===== src/rtl/cpu_run_ctrl.sv =====
// rtl/cpu_run_ctrl.sv - program loader, reset sequencer and clock-enable gate for the single-cycle core
module cpu_run_ctrl #(
  parameter int unsigned IMEM_DEPTH   = 64,
  parameter int unsigned ADDR_W       = 6,
  parameter int unsigned CNT_W        = 32,
  parameter int unsigned MAX_CYCLES   = 1000,
  parameter int unsigned RESET_CYCLES = 2,
  parameter logic [31:0] HALT_INSTR   = 32'h00000073
) (
  input  logic              clk,
  input  logic              reset,
  input  logic              start,
  input  logic              step_mode,
  input  logic              step,
  input  logic              load_valid,
  output logic              load_ready,
  input  logic [31:0]       load_data,
  input  logic              load_last,
  output logic              imem_we,
  output logic [ADDR_W-1:0] imem_addr,
  output logic [31:0]       imem_wdata,
  output logic              cpu_pc_reset,
  output logic              cpu_rf_reset,
  output logic              cpu_clk_en,
  input  logic [31:0]       cpu_instr,
  output logic              busy,
  output logic              halted,
  output logic              error,
  output logic [CNT_W-1:0]  cycle_count
);

  typedef enum logic [2:0] {
    S_IDLE      = 3'd0,
    S_LOAD      = 3'd1,
    S_RESET_CPU = 3'd2,
    S_RUN       = 3'd3,
    S_HALT      = 3'd4
  } state_t;

  localparam int unsigned RST_W = (RESET_CYCLES > 1) ? $clog2(RESET_CYCLES) : 1;
  localparam logic [ADDR_W-1:0] LAST_ADDR = ADDR_W'(IMEM_DEPTH - 1);
  localparam logic [CNT_W-1:0]  BUDGET    = CNT_W'(MAX_CYCLES);
  localparam logic [RST_W-1:0]  RST_LAST  = RST_W'(RESET_CYCLES - 1);

  state_t             state_q, state_d;
  logic [ADDR_W-1:0]  ptr_q, ptr_d;
  logic [RST_W-1:0]   rst_cnt_q, rst_cnt_d;
  logic [CNT_W-1:0]   cycle_count_q, cycle_count_d;
  logic               error_q, error_d;
  logic               step_prev_q, step_prev_d;

  logic               xfer;
  logic               run_en;
  logic [CNT_W-1:0]   cnt_inc;

  // A step only fires on a fresh rising edge; step_prev_q tracks step in every state.
  always_comb begin
    xfer    = (state_q == S_LOAD) && load_valid;
    run_en  = (state_q == S_RUN) && (step_mode ? (step && !step_prev_q) : 1'b1);
    cnt_inc = (cycle_count_q == '1) ? cycle_count_q : cycle_count_q + CNT_W'(1);
  end

  always_comb begin
    state_d       = state_q;
    ptr_d         = ptr_q;
    rst_cnt_d     = rst_cnt_q;
    cycle_count_d = cycle_count_q;
    error_d       = error_q;
    step_prev_d   = step;

    unique case (state_q)
      S_IDLE: begin
        if (start) begin
          state_d = S_LOAD;
          ptr_d   = '0;
        end
      end
      S_LOAD: begin
        if (xfer) begin
          ptr_d = ptr_q + ADDR_W'(1);
          if (load_last) begin
            state_d       = S_RESET_CPU;
            rst_cnt_d     = '0;
            cycle_count_d = '0;
          end else if (ptr_q == LAST_ADDR) begin
            state_d = S_HALT;
            error_d = 1'b1;
          end
        end
      end
      S_RESET_CPU: begin
        if (rst_cnt_q == RST_LAST) begin
          state_d = S_RUN;
        end else begin
          rst_cnt_d = rst_cnt_q + RST_W'(1);
        end
      end
      S_RUN: begin
        if (run_en) begin
          cycle_count_d = cnt_inc;
          // A halt instruction takes priority over an exhausted budget in the same cycle.
          if (cpu_instr == HALT_INSTR) begin
            state_d = S_HALT;
          end else if ((MAX_CYCLES != 0) && (cnt_inc == BUDGET)) begin
            state_d = S_HALT;
            error_d = 1'b1;
          end
        end
      end
      S_HALT: begin
        if (start) begin
          state_d = S_LOAD;
          ptr_d   = '0;
          error_d = 1'b0;
        end
      end
      default: begin
        state_d = S_IDLE;
      end
    endcase
  end

  always_ff @(posedge clk) begin
    if (reset) begin
      state_q       <= S_IDLE;
      ptr_q         <= '0;
      rst_cnt_q     <= '0;
      cycle_count_q <= '0;
      error_q       <= 1'b0;
      step_prev_q   <= 1'b0;
    end else begin
      state_q       <= state_d;
      ptr_q         <= ptr_d;
      rst_cnt_q     <= rst_cnt_d;
      cycle_count_q <= cycle_count_d;
      error_q       <= error_d;
      step_prev_q   <= step_prev_d;
    end
  end

  assign load_ready   = (state_q == S_LOAD);
  assign imem_we      = xfer;
  assign imem_addr    = xfer ? ptr_q : '0;
  assign imem_wdata   = xfer ? load_data : '0;
  assign cpu_pc_reset = (state_q != S_RUN);
  assign cpu_rf_reset = (state_q != S_RUN);
  assign cpu_clk_en   = run_en;
  assign busy         = (state_q == S_LOAD) || (state_q == S_RESET_CPU) || (state_q == S_RUN);
  assign halted       = (state_q == S_HALT);
  assign error        = error_q;
  assign cycle_count  = cycle_count_q;

endmodule

===== config.mk =====
export PLATFORM = asap7
export DESIGN_NAME = cpu_run_ctrl
export DESIGN_NICKNAME = d
export VERILOG_FILES = /design/src/rtl/cpu_run_ctrl.sv
export SDC_FILE = /design/constraint.sdc
export NUM_CORES = 1
export LEC_CHECK = 0
export BUFFER_PORTS_ARGS = -buffer_cell BUFx2_ASAP7_75t_R
export CAP_MARGIN = 5
export CORE_MARGIN = 2
export CORE_UTILIZATION = 30
export CORNER = TC
export CTS_CLUSTER_SIZE = 25
export DETAILED_ROUTE_END_ITERATION = 8
export PLACE_DENSITY = 0.57
export SETUP_SLACK_MARGIN = 2.0
export SKIP_LAST_GASP = 1
export SLEW_MARGIN = 20
export SYNTH_ARGS = -nofsm -noshare
export SYNTH_HDL_FRONTEND = slang
export SYNTH_SLANG_ARGS = --single-unit

===== constraint.sdc =====
# times in ps, capacitances in fF
create_clock -name clk -period 398 [get_ports clk]
set_clock_uncertainty 5 [all_clocks]
set_input_delay 19.9 -clock clk [delete_from_list [all_inputs] [get_ports clk]]
set_output_delay 19.9 -clock clk [all_outputs]
set_load 2 [all_outputs]

**Word-level counts from Yosys, hierarchy flattened**

Index checks and enable logic that the tools add are counted.

- Bits in registers: 44
- Latch bits: 0
- Bits in writable memories: 0
- Memories: 0
- Logic and storage cells: 79
- ROM bits: 0

- Add/sub/neg operators: 3
- Div/mod/pow operators: 0
- Bitwise logic cells: 0
- Multiply operators: 0
- Equality and inequality tests: 21
- $lt $le $gt $ge: 0
- Mux-type cells: 32
- Reductions and logical operators: 17
- Shift operators: 0

Operators by type and width:

| operator | count |
|---|---|
| two-way mux 32 bit | 5 |
| case mux 32 bit (2 select lines) | 1 |
| adder 32 x 1 -> 32 bit (second input constant) | 1 |
| equality test 32 x 10 -> 1 bit (second input constant) | 1 |
| equality test 32 bit (second input constant) | 1 |
| equality test 32 x 7 -> 1 bit (second input constant) | 1 |
| two-way mux 3 bit | 8 |
| two-way mux 6 bit | 3 |
| case mux 3 bit (4 select lines) | 1 |
| case mux 6 bit (2 select lines) | 1 |
| two-way mux 1 bit | 11 |
| inequality test 2 x 1 -> 1 bit (second input constant) | 5 |
| inequality test 2 bit (second input constant) | 5 |
| AND reduction 8 bit | 1 |
| adder 6 x 1 -> 6 bit (second input constant) | 1 |
| equality test 3 x 2 -> 1 bit (second input constant) | 2 |
| equality test 6 bit (second input constant) | 1 |
| inequality test 3 x 1 -> 1 bit (second input constant) | 2 |
| AND reduction 3 bit | 2 |
| AND reduction 6 bit | 1 |
| nonzero test 2 bit | 3 |
| AND reduction 4 bit | 1 |
| equality test 3 x 1 -> 1 bit (second input constant) | 1 |
| equality test 3 bit (second input constant) | 1 |
| 10 further kinds | 13 |

**Longest topological paths before layout**

- Word-level depth: 7
- Gate-level depth with buffers: 10
- Depth with buffers taken out: 9

**Worst setup path before layout**

Ideal clock, no wire load.

- Path kind: flip-flop to flip-flop
- Start: reg cycle_count_q[0] (netlist: cycle_count[0])
- End: reg state_q[1]
- Data arrival time: 402.6 ps
- Path buffers: 1
- Path slack: -16.4 ps
- Cell stages (with the launch flop): 10
- Cells stage by stage: DFFHQNx1 > OR4x2 > OR3x2 > BUFx6f > OR3x1 > AO22x1 > OR5x1 > OR5x1 > OA21x2 > OA211x2

- Word-level cells in the longest chain between the ends: 5

Ends and longest elaborated chain:

| item | line | text |
|---|---|---|
| start: declaration | 48 | `logic [CNT_W-1:0] cycle_count_q, cycle_count_d;` |
| start signal: assignment | 135 | `cycle_count_q <= cycle_count_d;` |
| adder 32 x 1 -> 32 bit or equality test 32 bit (tied branches) | 60 | `cnt_inc = (cycle_count_q == '1) ? cycle_count_q : cycle_count_q + CNT_W'(1);` |
| two-way mux 32 bit (*) | 60 |  |
| equality test 32 x 10 -> 1 bit (*) | 104 | `end else if ((MAX_CYCLES != 0) && (cnt_inc == BUDGET)) begin` |
| inequality test 3 x 1 -> 1 bit (no line) (*) | n/a |  |
| AND reduction 6 bit (no line) (*) | n/a |  |
| end signal: assignment | 132 | `state_q <= state_d;` |
| end: declaration | 45 | `state_t state_q, state_d;` |

Mark *: on every way between the ends. The rest lies on a longest branch, timed or not.
A chain may end at the register's enable or synchronous reset.

**Worst setup path in the final report**

- Start: reg cycle_count_q[1] (netlist: cycle_count[1])
- End: reg state_q[1]

The elaborated chain is that of the path after synthesis.

==> impl_metrics.json <==
{
  "status": "complete, but fails checks",
  "violations": "negative setup slack",
  "die_w_um": 17.0,
  "drive_gt1_frac": 0.492,
  "die-area_um2": 288,
  "path_cells": "OR4x2, BUFx4f, OR3x1, XNOR2x2, OR3x1, OR5x1, OR5x1, OA21x2, OA211x2",
  "gp_congestion": 0.583,
  "fillCellCount": 882,
  "yosysSeqAreaShare": 0.254,
  "yosys_most_used_dff": "DFFHQNx1",
  "yosysMostFrequentCell": "INVx1",
  "ys_ff_latch": 44,
  "cts_tree": "done",
  "first_iter_violations": 112,
  "synthTopCellsByArea": "DFFHQNx1 (25%), OA21x2 (7.5%), AND3x1 (7.1%)",
  "ys_warn_count": 1,
  "fin_crit_sh": 1.01,
  "vias": 4969,
  "synth_cell_types": 34,
  "clock_latency_ps": 59,
  "drv_slew": 0,
  "drc": 0,
  "routedWlPerCell_um": 2.28,
  "rrSetupSlack_ps": -3,
  "port_buffers": 148,
  "grt.total_usage": 0.0672,
  "hold_ws_ps": 3.75,
  "power.total_mw": 0.406,
  "rows": 47,
  "fin_nets": 712,
  "pwr_density_cell_nw_per_um2": 5900,
  "fin_ws_ps": -2.65,
  "clock_sinks": 44,
  "die_h_um": 17.0,
  "vias_per_cell": 6.75,
  "rsz0062_at_grt": "true",
  "ctsRootBufferMaster": "BUFx4",
  "ant_nets": 0,
  "numCtsBuffers": 5,
  "cpPeakStageDelay_ps": 57,
  "synth_commonest_cells": "INVx1 (53), DFFHQNx1 (44), AND3x1 (41)",
  "start_kind": "flip-flop",
  "relSlewSlack": 0.413,
  "p_leak_nw": 76.4,
  "routed_wl_um": 1680,
  "slowest_stage": "DFFHQNx1",
  "critPathArrivalTime_ps": 449,
  "end_kind": "flip-flop",
  "critical_path_class": "reg2reg",
  "synth_cells": 448,
  "first_global_vias": 4621,
  "finalSetupViolCount": 2,
  "fin_util": 0.421,
  "synth.avg_cell_area_um2": 0.113,
  "antennaDiodeCount": 0,
  "hold_violations": 0,
  "clock_path_buffers": 2,
  "cts.clk_slew.worst_paths_ps": 27,
  "io_pins": 149,
  "tightest_slew_ps": 188,
  "fin_crit_ps": 401,
  "hpwl_um": 1340,
  "syn2layout_area_growth_pct": 36.3,
  "synth_top_area_frac": 0.254,
  "maxCapViolCount": 0,
  "start_util": 0.309,
  "grt_max_degree": 43,
  "path_max_fanout": 5,
  "cts.htree.levels": 2,
  "synth_top_area_cell": "DFFHQNx1",
  "coreArea_um2": 164,
  "hold_path_class": "in2reg",
  "critPathRequiredTime_ps": 447,
  "drtPass1Iterations": 4,
  "synth_area_um2": 50.6,
  "syn_nets": 519,
  "fmax_mhz": 2500,
  "grt_overflow": 0,
  "async_reset_ff_frac": 0,
  "ir_worst_vdd_v": 0.00163,
  "grt_pass1_wl_um": 2490
}
## per-stage QoR
step / setup slack [ps] / instance area (um^2) / setup TNS, ps / std cells
CTS: -3.29 / 68.3 / -5.12 / 732
finish: -2.65 / 68.9 / -3.50 / 736
global placement: -3.93 / 67.0 / -6.01 / 718
global route: -6.52 / 68.9 / -12.6 / 736
floorplan: -16.4 / 50.6 / -36.0 / 448
detailed placement: -6.21 / 67.0 / -11.0 / 718
## critical path: cells and delay by family, from the launching register on
family          cells  cell delay, ps
compound gates      2              63
xor+xnor            1              27
simple gates        5             215
buf+inv             1              27
flops               1              57
## cell families (layout without fill, tap and decap cells)
family / Yosys count / count (layout) / synth area share
simple gates: 184 / 185 / 0.343
compound gates: 123 / 123 / 0.265
buf+inv: 82 / 275 / 0.0894
flops: 44 / 44 / 0.254
xor+xnor: 15 / 15 / 0.0490
## metal layers
metal,wire length (um),track usage
M2,665,0.152
M3,723,0.127
M4,198,0.0252
M5,90,0.0231
M6,0,0
M7,0,0
## worst paths after layout
kind,from,endpoint,cells after the start
hold / removal,start,error,4
setup / recovery,cycle_count[1],state_q[1],9
setup reg to reg,cycle_count[1],state_q[1],9
hold reg to reg,state_q[2],state_q[2],1
## registers in the layout, indices dropped and copies added (netlist names)
register	count
ptr_q	6
step_prev_q	1
error	1
rst_cnt_q	1
cycle_count	32
state_q	3
## where the power goes
group	switching, mW	internal (mW)
Clock	0.0464	0.0301
Sequential	0.00648	0.142
Combinational	0.102	0.0785
Total	0.155	0.251
## cell usage in the layout, fill, tap and decap left out, drive strengths merged
cell,Yosys,routed
AND2,23,23
AND3,41,41
AND4,2,2
AO21,39,39
AO211,1,1
AO22,1,1
AO221,1,1
AO31,3,3
AO32,8,8
AOI21,13,13
AOI22,4,4
BUF,29,220
DFFHQN,44,44
INV,53,55
NAND2,18,18
NAND3,1,1
NOR2,29,29
NOR3,3,3
OA21,37,37
OA211,1,1
OA22,1,1
OAI21,11,11
OAI22,3,3
OR2,8,8
OR3,20,21
OR4,25,25
OR5,14,14
XNOR2,15,15
## cell type report
cell class                      count  area (um^2)  area share
Multi-Input combinational cell    323         33.5       0.486
Timing Repair Buffer              214         16.7       0.242
Sequential cell                    44         12.8       0.186
Tap cell                           94         2.74      0.0398
Inverter                           53         2.32      0.0336
Clock buffer                        6        0.627     0.00910
Clock inverter                      2        0.175     0.00254
## what timing repair did
item / CTS / global route
hold endpoints to repair: 1 / 0
setup endpoints to repair: 6 / 7
hold buffers: 2 / 0
resized for setup: 2 / 5
pin swaps: 6 / 13
setup buffers: 3 / 4
gates cloned: 1 / 0
No activity file was read; power rests on OpenSTA's default activity.
